## config.mk

```make
export PLATFORM = ihp-sg13g2
export DESIGN_NAME = egr_rrq_arb
export DESIGN_NICKNAME = d
export VERILOG_FILES = /design/src/rtl/egr_rrq_arb.sv
export SDC_FILE = /design/constraint.sdc
export NUM_CORES = 1
export LEC_CHECK = 0
export BUFFER_PORTS_ARGS = -buffer_cell sg13g2_buf_2
export CORE_UTILIZATION = 30
export CTS_CLUSTER_DIAMETER = 200
export DETAILED_ROUTE_END_ITERATION = 16
export GPL_TIMING_DRIVEN = 0
export PLACE_DENSITY = 0.61
export SETUP_SLACK_MARGIN = 0.5
export SLEW_MARGIN = 25
export SYNTH_ARGS = -nofsm -noshare
export SYNTH_HDL_FRONTEND = slang
export SYNTH_SLANG_ARGS = --single-unit
```

## constraint.sdc

```tcl
create_clock -name clk -period 3.9 [get_ports clk]
set_clock_uncertainty 0.15 [all_clocks]
set_input_delay 0.78 -clock clk [delete_from_list [all_inputs] [get_ports clk]]
set_output_delay 0.78 -clock clk [all_outputs]
set_load 0.02 [all_outputs]
```

## src/rtl/egr_rrq_arb.sv

```systemverilog
// rtl/egr_rrq_arb.sv - round-robin read-request arbiter with per-source outstanding limits
// One registered output stage toward the MRI; per-requestor outstanding counters gate eligibility.
module egr_rrq_arb #(
    parameter int N_REQ     = 4,
    parameter int ADDR_W    = 20,
    parameter int TAG_W     = 4,
    parameter int MAX_OUTST = 8,
    localparam int SRC_W    = $clog2(N_REQ),
    localparam int CNT_W    = $clog2(MAX_OUTST + 1)
) (
    input  logic                      clk,
    input  logic                      rst,
    input  logic [N_REQ-1:0]          req_valid,
    output logic [N_REQ-1:0]          req_ready,
    input  logic [N_REQ*ADDR_W-1:0]   req_addr,
    input  logic [N_REQ*TAG_W-1:0]    req_tag,
    output logic                      mri_valid,
    input  logic                      mri_ready,
    output logic [ADDR_W-1:0]         mri_addr,
    output logic [TAG_W-1:0]          mri_tag,
    output logic [SRC_W-1:0]          mri_src,
    input  logic                      rsp_valid,
    input  logic [SRC_W-1:0]          rsp_src,
    output logic [N_REQ*CNT_W-1:0]    outst_cnt,
    output logic                      err_underflow
);

    logic                 mri_valid_q, mri_valid_d;
    logic [ADDR_W-1:0]    mri_addr_q,  mri_addr_d;
    logic [TAG_W-1:0]     mri_tag_q,   mri_tag_d;
    logic [SRC_W-1:0]     mri_src_q,   mri_src_d;
    logic [SRC_W-1:0]     rr_ptr_q,    rr_ptr_d;
    logic [CNT_W-1:0]     cnt_q [N_REQ];
    logic [CNT_W-1:0]     cnt_d [N_REQ];
    logic                 err_q,       err_d;

    logic [N_REQ-1:0]     elig;
    logic                 load_ok;
    logic                 gnt_any;
    logic [SRC_W-1:0]     gnt_idx;
    logic [N_REQ-1:0]     gnt_vec;
    logic                 rsp_hit;

    // Eligibility uses registered counts only, so a completion frees a slot one cycle later.
    always_comb begin
        for (int i = 0; i < N_REQ; i++) begin
            elig[i] = req_valid[i] && (cnt_q[i] < CNT_W'(MAX_OUTST));
        end
    end

    assign load_ok = !mri_valid_q || mri_ready;

    // First eligible index starting at rr_ptr, wrapping modulo N_REQ.
    always_comb begin
        gnt_any = 1'b0;
        gnt_idx = '0;
        gnt_vec = '0;
        if (!rst && load_ok) begin
            for (int k = 0; k < N_REQ; k++) begin
                if (!gnt_any && elig[(int'(rr_ptr_q) + k) % N_REQ]) begin
                    gnt_any = 1'b1;
                    gnt_idx = SRC_W'((int'(rr_ptr_q) + k) % N_REQ);
                end
            end
        end
        if (gnt_any) begin
            gnt_vec[gnt_idx] = 1'b1;
        end
    end

    assign req_ready = gnt_vec;

    always_comb begin
        mri_valid_d = mri_valid_q;
        mri_addr_d  = mri_addr_q;
        mri_tag_d   = mri_tag_q;
        mri_src_d   = mri_src_q;
        rr_ptr_d    = rr_ptr_q;
        if (gnt_any) begin
            mri_valid_d = 1'b1;
            mri_addr_d  = req_addr[int'(gnt_idx)*ADDR_W +: ADDR_W];
            mri_tag_d   = req_tag[int'(gnt_idx)*TAG_W +: TAG_W];
            mri_src_d   = gnt_idx;
            rr_ptr_d    = SRC_W'((int'(gnt_idx) + 1) % N_REQ);
        end else if (mri_valid_q && mri_ready) begin
            mri_valid_d = 1'b0;
        end
    end

    assign rsp_hit = rsp_valid && (int'(rsp_src) < N_REQ);

    // A grant and a completion to the same source cancel; a bare completion at zero flags underflow.
    always_comb begin
        err_d = err_q;
        for (int i = 0; i < N_REQ; i++) begin
            cnt_d[i] = cnt_q[i];
            if (gnt_vec[i] && !(rsp_hit && rsp_src == SRC_W'(i))) begin
                cnt_d[i] = cnt_q[i] + CNT_W'(1);
            end else if (!gnt_vec[i] && rsp_hit && rsp_src == SRC_W'(i)) begin
                if (cnt_q[i] == '0) begin
                    err_d = 1'b1;
                end else begin
                    cnt_d[i] = cnt_q[i] - CNT_W'(1);
                end
            end
        end
    end

    always_ff @(posedge clk) begin
        if (rst) begin
            mri_valid_q <= 1'b0;
            mri_addr_q  <= '0;
            mri_tag_q   <= '0;
            mri_src_q   <= '0;
            rr_ptr_q    <= '0;
            err_q       <= 1'b0;
            for (int i = 0; i < N_REQ; i++) begin
                cnt_q[i] <= '0;
            end
        end else begin
            mri_valid_q <= mri_valid_d;
            mri_addr_q  <= mri_addr_d;
            mri_tag_q   <= mri_tag_d;
            mri_src_q   <= mri_src_d;
            rr_ptr_q    <= rr_ptr_d;
            err_q       <= err_d;
            for (int i = 0; i < N_REQ; i++) begin
                cnt_q[i] <= cnt_d[i];
            end
        end
    end

    always_comb begin
        for (int i = 0; i < N_REQ; i++) begin
            outst_cnt[i*CNT_W +: CNT_W] = cnt_q[i];
        end
    end

    assign mri_valid     = mri_valid_q;
    assign mri_addr      = mri_addr_q;
    assign mri_tag       = mri_tag_q;
    assign mri_src       = mri_src_q;
    assign err_underflow = err_q;

endmodule

```

==> results.json, run 1 <==
{
  "status": "complete, no violations",
  "cp_max_fo": 8,
  "syn-cell-area_um2": 5839,
  "post_layout_net_count": 740,
  "setup.worst_path.end_class": "output port",
  "startpoint_type": "input port",
  "worstRegToRegCells": 12,
  "finalCritPeriodShare": 0.6986,
  "insertedDiodeCount": 0,
  "critical_path_class": "input port to output port",
  "vias_in_the_first_global_route": 3660,
  "ys_types": 33,
  "synth_top_area_cell": "sg13g2_dfrbpq_1",
  "grt_use_total": 0.07570,
  "fmaxAchievable_mhz": 367.0,
  "critical_path_arrival_ns": 1.79,
  "yosys_warns": 1,
  "drc": 0,
  "r2r-start": "cnt_q[0][15]",
  "synth.most_common_cell": "sg13g2_o21ai_1",
  "synth_seq_cells": 46,
  "rsz_0062_raised_after_global_routing": "no",
  "post_cts.resized_instances": 0,
  "tightestPinTransition_ns": 0.2895,
  "n_tap_cell": 0,
  "total_setup_buffers_inserted_after_cts": 0,
  "max_cap_violations": 0,
  "grt_antenna_before_repair": 0,
  "numClockSinks": 46,
  "clk_pin_slew_worst_paths_ns": 0.03,
  "place.detailed.hpwl_um": 14580,
  "drt_wl_total_um": 17230,
  "synth.cells.most_frequent": "sg13g2_o21ai_1 (55), sg13g2_nand2_1 (53), sg13g2_dfrbpq_1 (46), sg13g2_nand3_1 (45), sg13g2_mux2_1 (32)",
  "finalWeightedCongestion": 0.5365,
  "irDropWorstVdd_uv": 3800,
  "antenna_left": 0,
  "worstHoldStart": "mri_addr[13]",
  "metal3WireLength_um": 7682,
  "reg2reg_setup_slack_ns": 1.88,
  "worst_ep_required_time_ns": 2.97,
  "chipHeight_um": 174.5,
  "wl_per_cell_um": 27.17,
  "fanout_violations": 0,
  "cts_root_buffer": "sg13g2_buf_8",
  "worst_hold_path_type": "flop to flop",
  "total_power_mw": 1.401,
  "detailroute.wirelength.metal4_um": 228,
  "grt_overflow": 0,
  "fin_worst_hold_slack_ns": 0.1387,
  "leakage_nw": 720.9,
  "grt_start_max_net_pins": 9,
  "final_period_minus_worst_setup_slack_ns": 2.725,
  "core_area_um2": 18940,
  "n_fill_cell": 1249,
  "timing.final.max_slew_violations": 0,
  "drt-pass1-iter-count": 4,
  "via_per_inst": 5.562,
  "grt_first_pass_wirelength_um": 25970,
  "syn_area_per_cell_um2": 14.45,
  "totalNegativeSetupSlack_ns": 0,
  "synthFlopType": "sg13g2_dfrbpq_1",
  "normalized_max_slew_margin": 0.8845,
  "synthCells": 404,
  "cts_buffers": 9,
  "cts_buffer_depth": 2,
  "die_x_um": 174.5,
  "synth_sequential_area_ratio": 0.3860,
  "drive_gt1_frac": 0.2981,
  "num_io_pins": 154,
  "timing.hold.worst_path_depth": 2,
  "post_synth_main_area_contributors": "sg13g2_dfrbpq_1 (39%), sg13g2_mux2_1 (9.9%), sg13g2_o21ai_1 (8.5%)",
  "num_vias": 3526,
  "io_buffers": 152,
  "cts.hold.buffers_added": 0,
  "area_delta_synth_final_pct": 35.77,
  "cts_h_tree_depth": 3,
  "final-hold-violation-count": 0,
  "clkLatencyLatePin_ns": 0.17,
  "tritoncts": "done",
  "dr.first_iter.drc_count": 174,
  "final-setup-viol-count": 0,
  "starting_density_of_the_core": 0.3082,
  "worst_hold_path.endpoint": "mri_addr[13]",
  "reg2reg_to": "mri_addr[8]",
  "design.die.area_um2": 30450,
  "cell_row_count": 36,
  "power_per_cell_area_nw_per_um2": 176.7,
  "metal2Wirelength_um": 9298,
  "synth_top_area_share": 0.3860
}
layout make-up:
type | instances | area (µm²) | share of cell area
timing repair buffer | 174 | 1539 | 0.1941
multi-input combinational | 314 | 3221 | 0.4063
buffer | 35 | 313.9 | 0.03960
clock buffer | 9 | 212.3 | 0.02678
inverter | 8 | 43.55 | 0.005493
clock inverter | 2 | 10.89 | 0.001373
sequential | 46 | 2253 | 0.2843
tie | 46 | 333.8 | 0.04211
per-layer routing:
| layer | part of all wire | GRT usage |
|---|---|---|
| Metal5 | 0.00093 | 0 |
| Metal4 | 0.013 | 0.0001483 |
| Metal3 | 0.45 | 0.1197 |
| Metal2 | 0.54 | 0.1909 |
sequential cells by signal, summed over array words and instances (netlist names):
| register | cells |
|---|---|
| rr_ptr_q | 2 |
| mri_src | 2 |
| mri_addr | 20 |
| mri_tag | 4 |
| mri_valid | 1 |
| err_underflow | 1 |
| cnt_q | 16 |
per-stage QoR:
stage / cells / instance area, µm² / util / setup slack [ns]
after floorplan: 449 / 6165 / - / 1.498
after global placement: 601 / 7544 / 0.3983 / 1.236
after detailed placement: 623 / 7704 / 0.4067 / 1.107
after CTS: 634 / 7927 / 0.4185 / 1.159
after global routing: 634 / 7927 / 0.4185 / 1.066
final: 634 / 7927 / 0.4185 / 1.176
cells by family after synthesis:
family / count (synthesis) / synth area share
xor+xnor: 8 / 0.01989
other cells: 1 / 0.001243
compound gates: 94 / 0.1606
mux: 32 / 0.09945
buf+inv: 43 / 0.06122
flops: 46 / 0.3860
simple gates: 180 / 0.2716
where the power goes:
| group | switching, mW | total [mW] | internal (mW) |
|---|---|---|---|
| registers | 0.0211 | 0.731 | 0.710 |
| logic | 0.202 | 0.369 | 0.167 |
| clock network | 0.129 | 0.301 | 0.171 |
| total | 0.352 | 1.40 | 1.05 |
layout by cell type (no fill, tap or decap), types with 10 or more instances in the layout:
master	netlist	final
sg13g2_nand3_1	45	45
sg13g2_nand2_1	53	53
sg13g2_inv_1	8	10
sg13g2_buf_1	19	41
sg13g2_mux2_1	32	32
sg13g2_a22oi_1	10	10
sg13g2_dfrbpq_1	46	46
sg13g2_tiehi	1	46
sg13g2_a21oi_1	15	15
sg13g2_nor2_1	26	26
sg13g2_o21ai_1	55	55
sg13g2_buf_2	12	164
sg13g2_buf_8	1	10
worst max path at each step:
stage	startpoint	to	slack, ns	cells after the start
final	rst	req_ready[0]	1.18	9
after detailed placement	rst	mri_addr[8]	1.11	13
after CTS	rst	req_ready[0]	1.16	9
after global placement	req_valid[0]	req_ready[0]	1.24	8
after global routing	rst	req_ready[0]	1.07	9
after floorplan	req_valid[0]	req_ready[0]	1.50	6
worst max-delay path, cell delays in order:
cell	delay, ns
sg13g2_buf_2	0.06
sg13g2_buf_1	0.11
sg13g2_buf_1	0.20
sg13g2_a221oi_1	0.08
sg13g2_a22oi_1	0.11
sg13g2_buf_4	0.13
sg13g2_and3_1	0.13
sg13g2_buf_4	0.10
sg13g2_buf_2	0.10
Note: power is estimated with default switching activity, not from simulation.
==> inputs of run 2 (changes only) <==
Settings changed: PLACE_DENSITY 0.61 to 0.63.
Clock period 3.9 ns to 2.5 ns, I/O delays scaled along.
==> run 2 against run 1 <==
  * Non-clock buffer count grew 21
  * Utilization is 1.9 points higher
  * Power grew 60%
  * Clock-buffer cell count did not move
  * Register-to-register slack got worse by 1.2 ns
  * First-iteration DRC count rose by 5.7%
  * Critical path type unchanged
==> results.json, run 2 (synthesized netlist as in run 1, its figures left out) <==
{
  "final_period_minus_worst_setup_slack_ns": 1.997,
  "grt_use_total": 0.07634,
  "post_layout_net_count": 761,
  "status": "complete, no violations",
  "drt-pass1-iter-count": 4,
  "critical_path_arrival_ns": 1.35,
  "final_cell_count_no_fill": 655,
  "worstHoldStart": "mri_addr[17]",
  "via_per_inst": 5.554,
  "clkLatencyLatePin_ns": 0.18,
  "design.die.area_um2": 30450,
  "core_area_um2": 18940,
  "normalized_max_slew_margin": 0.8718,
  "drt_wl_total_um": 17650,
  "timing.hold.worst_path_depth": 2,
  "setup.worst_path.end_class": "output port",
  "rsz_0062_raised_after_global_routing": "yes",
  "tritoncts": "done",
  "finalWeightedCongestion": 0.5271,
  "reg2reg_to": "cnt_q[0][6]",
  "grt_start_max_net_pins": 9,
  "grt_antenna_before_repair": 0,
  "critical_path_class": "input port to output port",
  "largest_register_ff_count": 20,
  "detailroute.wirelength.metal4_um": 347,
  "worst_hold_path_type": "flop to flop",
  "irDropWorstVdd_uv": 4434,
  "starting_density_of_the_core": 0.3082,
  "worst_ep_required_time_ns": 1.85,
  "drc": 0,
  "grt_overflow": 0,
  "final-setup-viol-count": 0,
  "vias_in_the_first_global_route": 3797,
  "insertedDiodeCount": 0,
  "grt_first_pass_wirelength_um": 26160,
  "n_tap_cell": 0,
  "metal3WireLength_um": 7928,
  "numClockSinks": 46,
  "die_x_um": 174.5,
  "cts.hold.buffers_added": 0,
  "fmaxAchievable_mhz": 500.7,
  "num_vias": 3638,
  "metal2Wirelength_um": 9370,
  "r2r-start": "cnt_q[0][7]",
  "clk_pin_slew_worst_paths_ns": 0.03,
  "drive_gt1_frac": 0.3145,
  "startpoint_type": "input port",
  "dr.first_iter.drc_count": 184,
  "max_cap_violations": 0,
  "leakage_nw": 707.2,
  "num_io_pins": 154,
  "totalNegativeSetupSlack_ns": 0,
  "cell_row_count": 36,
  "cts_buffers": 9,
  "io_buffers": 152,
  "final-hold-violation-count": 0,
  "crit_start": "req_valid[2]",
  "area_delta_synth_final_pct": 42.08,
  "wl_per_cell_um": 26.94,
  "cts_root_buffer": "sg13g2_buf_8",
  "layout_commonest_cell": "sg13g2_buf_2",
  "antenna_left": 0,
  "finalCritPeriodShare": 0.7989,
  "fanout_violations": 0,
  "cts_buffer_depth": 2,
  "tightestPinTransition_ns": 0.3216,
  "worst_hold_path.endpoint": "mri_addr[17]",
  "cp_max_fo": 5,
  "reg2reg_setup_slack_ns": 0.67,
  "power_per_cell_area_nw_per_um2": 269.4,
  "cts_h_tree_depth": 3,
  "chipHeight_um": 174.5,
  "place.detailed.hpwl_um": 14650,
  "timing.final.max_slew_violations": 0,
  "commonest_cells_after_routing_fill_and_taps_aside": "sg13g2_buf_2 (169), sg13g2_o21ai_1 (55), sg13g2_nand2_1 (53)",
  "dpl.cell_count": 623,
  "worstRegToRegCells": 11
}
[run 2: cell count changes in the layout (fill, tap and decap cells not counted), moves of 2 or more]
cell           previous run  this run
sg13g2_buf_8             10        16
sg13g2_buf_16             0         2
sg13g2_buf_2            164       169
sg13g2_buf_4              3         6
sg13g2_buf_1             41        46
[run 2: cell type report]
class,count,area [µm²]
Sequential cell,46,2253
Tie cell,46,333.8
Inverter,8,43.55
Clock inverter,2,10.89
Clock buffer,9,212.3
Fill cell,1222,10650
Multi-Input combinational cell,314,3231
Buffer,35,337.5
Timing Repair Buffer,195,1872
[run 2: per-layer routing]
metal   global-route usage  share of wire  vias up
Metal5                   0              0        -
Metal2              0.1903           0.53     1670
Metal1                   -              -     1908
Metal3              0.1226           0.45       60
Metal4                   0          0.020        0
[run 2: stage by stage]
step | area (µm²) | setup WS (ns) | util | power, mW | hold slack (ns)
after floorplan | 6165 | 0.6583 | - | 1.498 | 0.1742
after global placement | 7544 | 0.4008 | 0.3983 | 1.700 | 0.1268
after detailed placement | 7704 | 0.06354 | 0.4067 | 1.729 | 0.1328
after CTS | 8107 | 0.5023 | 0.4280 | 2.221 | 0.1413
after global routing | 8295 | 0.4071 | 0.4379 | 2.341 | 0.1490
final | 8295 | 0.5026 | 0.4379 | 2.235 | 0.1359
[run 2: repair_timing]
item	4_1_cts	5_1_grt
pin swaps	7	5
setup buffers	14	7
resized for setup	13	18
setup endpoints to repair	28	25
hold endpoints to repair	0	0
[run 2: power by group]
group | switching (mW) | internal [mW]
clock | 0.199 | 0.267
combinational | 0.328 | 0.299
sequential | 0.0336 | 1.11
[run 2: worst max path at each step]
stage	slack, ns	endpoint	cells after the start
6_report	0.50	req_ready[1]	8
5_1_grt	0.41	req_ready[2]	8
4_1_cts	0.50	mri_tag[0]	11
3_5_place_dp	0.06	mri_addr[8]	13
3_3_place_gp	0.40	req_ready[0]	8
2_1_floorplan	0.66	req_ready[0]	6
[run 2: worst max-delay path, stage by stage]
cell and delay, ns:
sg13g2_buf_16 0.06, sg13g2_nor2b_2 0.09, sg13g2_a221oi_1 0.21, sg13g2_a22oi_1 0.12, sg13g2_buf_4 0.11, sg13g2_buf_8 0.08, sg13g2_nor2_2 0.08, sg13g2_buf_8 0.10
==> inputs of run 3 (changes only) <==
Settings changed: PLACE_DENSITY 0.63 to 0.61.
Clock period 2.5 ns to 1.88 ns, I/O delays scaled along.
==> run 3 against run 2 <==
  * Sequential cell count is the same
  * Clock power grew 33%
  * Hold slack lost 0.0027 ns
  * Critical path depth grew 1
  * Utilization grew 5.1 points
  * Clock-buffer cell count is the same
  * Design area grew 12%
  * Largest cell class unchanged
==> results.json, run 3 (synthesized netlist as in run 1, its figures left out) <==
{
  "chipHeight_um": 174.5,
  "fanout_violations": 0,
  "cts_root_buffer": "sg13g2_buf_8",
  "drive_gt1_frac": 0.3704,
  "critical_path_arrival_ns": 1.30,
  "drc": 0,
  "place.detailed.hpwl_um": 14370,
  "cts_buffer_depth": 2,
  "status": "complete, no violations",
  "clk_pin_slew_worst_paths_ns": 0.03,
  "totalNegativeSetupSlack_ns": 0,
  "tritoncts": "done",
  "grt_overflow": 0,
  "worstRegToRegCells": 12,
  "worst_ep_required_time_ns": 1.35,
  "normalized_max_slew_margin": 0.8553,
  "setup.worst_path.end_class": "output port",
  "dr.first_iter.drc_count": 180,
  "commonest_cells_after_routing_fill_and_taps_aside": "sg13g2_buf_2 (163), sg13g2_o21ai_1 (55), sg13g2_tiehi (46)",
  "max_cap_violations": 0,
  "core_area_um2": 18940,
  "area_delta_synth_final_pct": 58.55,
  "worstSetupEndpoint": "req_ready[0]",
  "startpoint_type": "input port",
  "num_vias": 3711,
  "post_layout_net_count": 781,
  "crit_start": "req_valid[0]",
  "final-hold-violation-count": 0,
  "rsz_0062_raised_after_global_routing": "yes",
  "post_dp_cell_area_um2": 7769,
  "via_per_inst": 5.498,
  "grt_first_pass_wirelength_um": 26190,
  "vias_in_the_first_global_route": 3718,
  "layout_commonest_cell": "sg13g2_buf_2",
  "timing.final.max_slew_violations": 0,
  "clkLatencyLatePin_ns": 0.18,
  "die_x_um": 174.5,
  "cts_h_tree_depth": 3,
  "largest_register_ff_count": 20,
  "cp_max_fo": 4,
  "wl_per_cell_um": 26.77,
  "grt_start_max_net_pins": 9,
  "antenna_left": 0,
  "power_per_cell_area_nw_per_um2": 346.1,
  "tightestPinTransition_ns": 0.3628,
  "irDropWorstVdd_uv": 12670,
  "n_tap_cell": 0,
  "insertedDiodeCount": 0,
  "critical_path_class": "input port to output port",
  "drt_wl_total_um": 18070,
  "finalCritPeriodShare": 0.9689,
  "grt_antenna_before_repair": 0,
  "design.die.area_um2": 30450,
  "reg2reg_setup_slack_ns": 0.11,
  "starting_density_of_the_core": 0.3082,
  "numClockSinks": 46,
  "finalWeightedCongestion": 0.5692,
  "final_period_minus_worst_setup_slack_ns": 1.822,
  "drt-pass1-iter-count": 4,
  "reg2reg_to": "cnt_q[0][1]",
  "fin_worst_hold_slack_ns": 0.1332,
  "cell_row_count": 36,
  "leakage_nw": 679.6,
  "final-setup-viol-count": 0,
  "fmaxAchievable_mhz": 549.0,
  "worst_hold_path_type": "flop to flop",
  "r2r-start": "cnt_q[0][7]",
  "post-route-cell-area_um2": 9257,
  "cts_buffers": 9,
  "grt_use_total": 0.07683,
  "num_io_pins": 154,
  "io_buffers": 152
}
-- run 3: cell count changes in the layout (fill, tap and decap cells not counted), moves of 2 or more --
cell | previous run | this run
sg13g2_buf_8 | 16 | 34
sg13g2_buf_16 | 2 | 14
sg13g2_nand2_1 | 53 | 45
sg13g2_nand2_2 | 0 | 8
sg13g2_buf_2 | 169 | 163
sg13g2_buf_1 | 46 | 41
sg13g2_a21oi_1 | 15 | 12
sg13g2_a21oi_2 | 2 | 5
sg13g2_dfrbpq_1 | 46 | 43
sg13g2_dfrbpq_2 | 0 | 3
sg13g2_and2_1 | 4 | 2
sg13g2_and2_2 | 0 | 2
sg13g2_nor2_1 | 26 | 24
sg13g2_nor2_2 | 3 | 5
-- run 3: what timing repair did --
action	4_1_cts	5_1_grt
gates resized for setup	90	27
setup buffers	28	13
setup endpoints to repair	48	49
pin swaps	25	35
hold buffers	0	0
-- run 3: worst min path at each step --
stage	start	to	slack, ns	depth (start not counted)
global placement	mri_addr[16]	mri_addr[16]	0.13	2
CTS	mri_addr[13]	mri_addr[13]	0.14	2
floorplan	mri_src[0]	mri_src[0]	0.17	2
global route	mri_tag[2]	mri_tag[2]	0.16	2
detailed placement	mri_addr[13]	mri_addr[13]	0.13	2
finish	mri_addr[13]	mri_addr[13]	0.13	2
-- run 3: final cells by class --
class / instances / area (µm²)
tie cells: 46 / 333.8
inverters: 8 / 43.55
clock inverters: 2 / 10.89
flip-flops and latches: 46 / 2259
clock buffers: 9 / 212.3
fillers: 1139 / 9685
repair buffers: 215 / 2582
plain buffers: 35 / 520.7
multi-input cells: 314 / 3295
-- run 3: worst max-delay path, stage by stage --
cell and delay (ns):
sg13g2_buf_16 0.05, sg13g2_nor2b_2 0.14, sg13g2_a221oi_1 0.12, sg13g2_a22oi_1 0.11
sg13g2_buf_4 0.13, sg13g2_and3_1 0.14, sg13g2_buf_8 0.09, sg13g2_buf_16 0.06
sg13g2_buf_16 0.06
-- run 3: layer usage --
| metal | track usage | up-vias | wire length (µm) |
|---|---|---|---|
| Metal1 | - | 1952 | - |
| Metal2 | 0.1814 | 1667 | 8946 |
| Metal3 | 0.1310 | 92 | 8625 |
| Metal4 | 0 | 0 | 495 |
| Metal5 | 0 | - | 0 |
-- run 3: report_power, final --
| part | switching [mW] | internal, mW | total (mW) |
|---|---|---|---|
| registers | 0.0444 | 1.47 | 1.52 |
| clock network | 0.264 | 0.355 | 0.620 |
| logic | 0.478 | 0.589 | 1.07 |
-- run 3: per-stage QoR --
step / power, mW / utilization / setup slack (ns) / cells
after floorplan: 2.016 / - / 0.2390 / 449
after global placement: 2.285 / 0.4017 / 0.02075 / 601
after global routing: 3.354 / 0.4887 / 0.0006699 / 675
after CTS: 3.174 / 0.4727 / 0.07045 / 662
final: 3.204 / 0.4887 / 0.05846 / 675
after detailed placement: 2.320 / 0.4102 / -0.4164 / 623
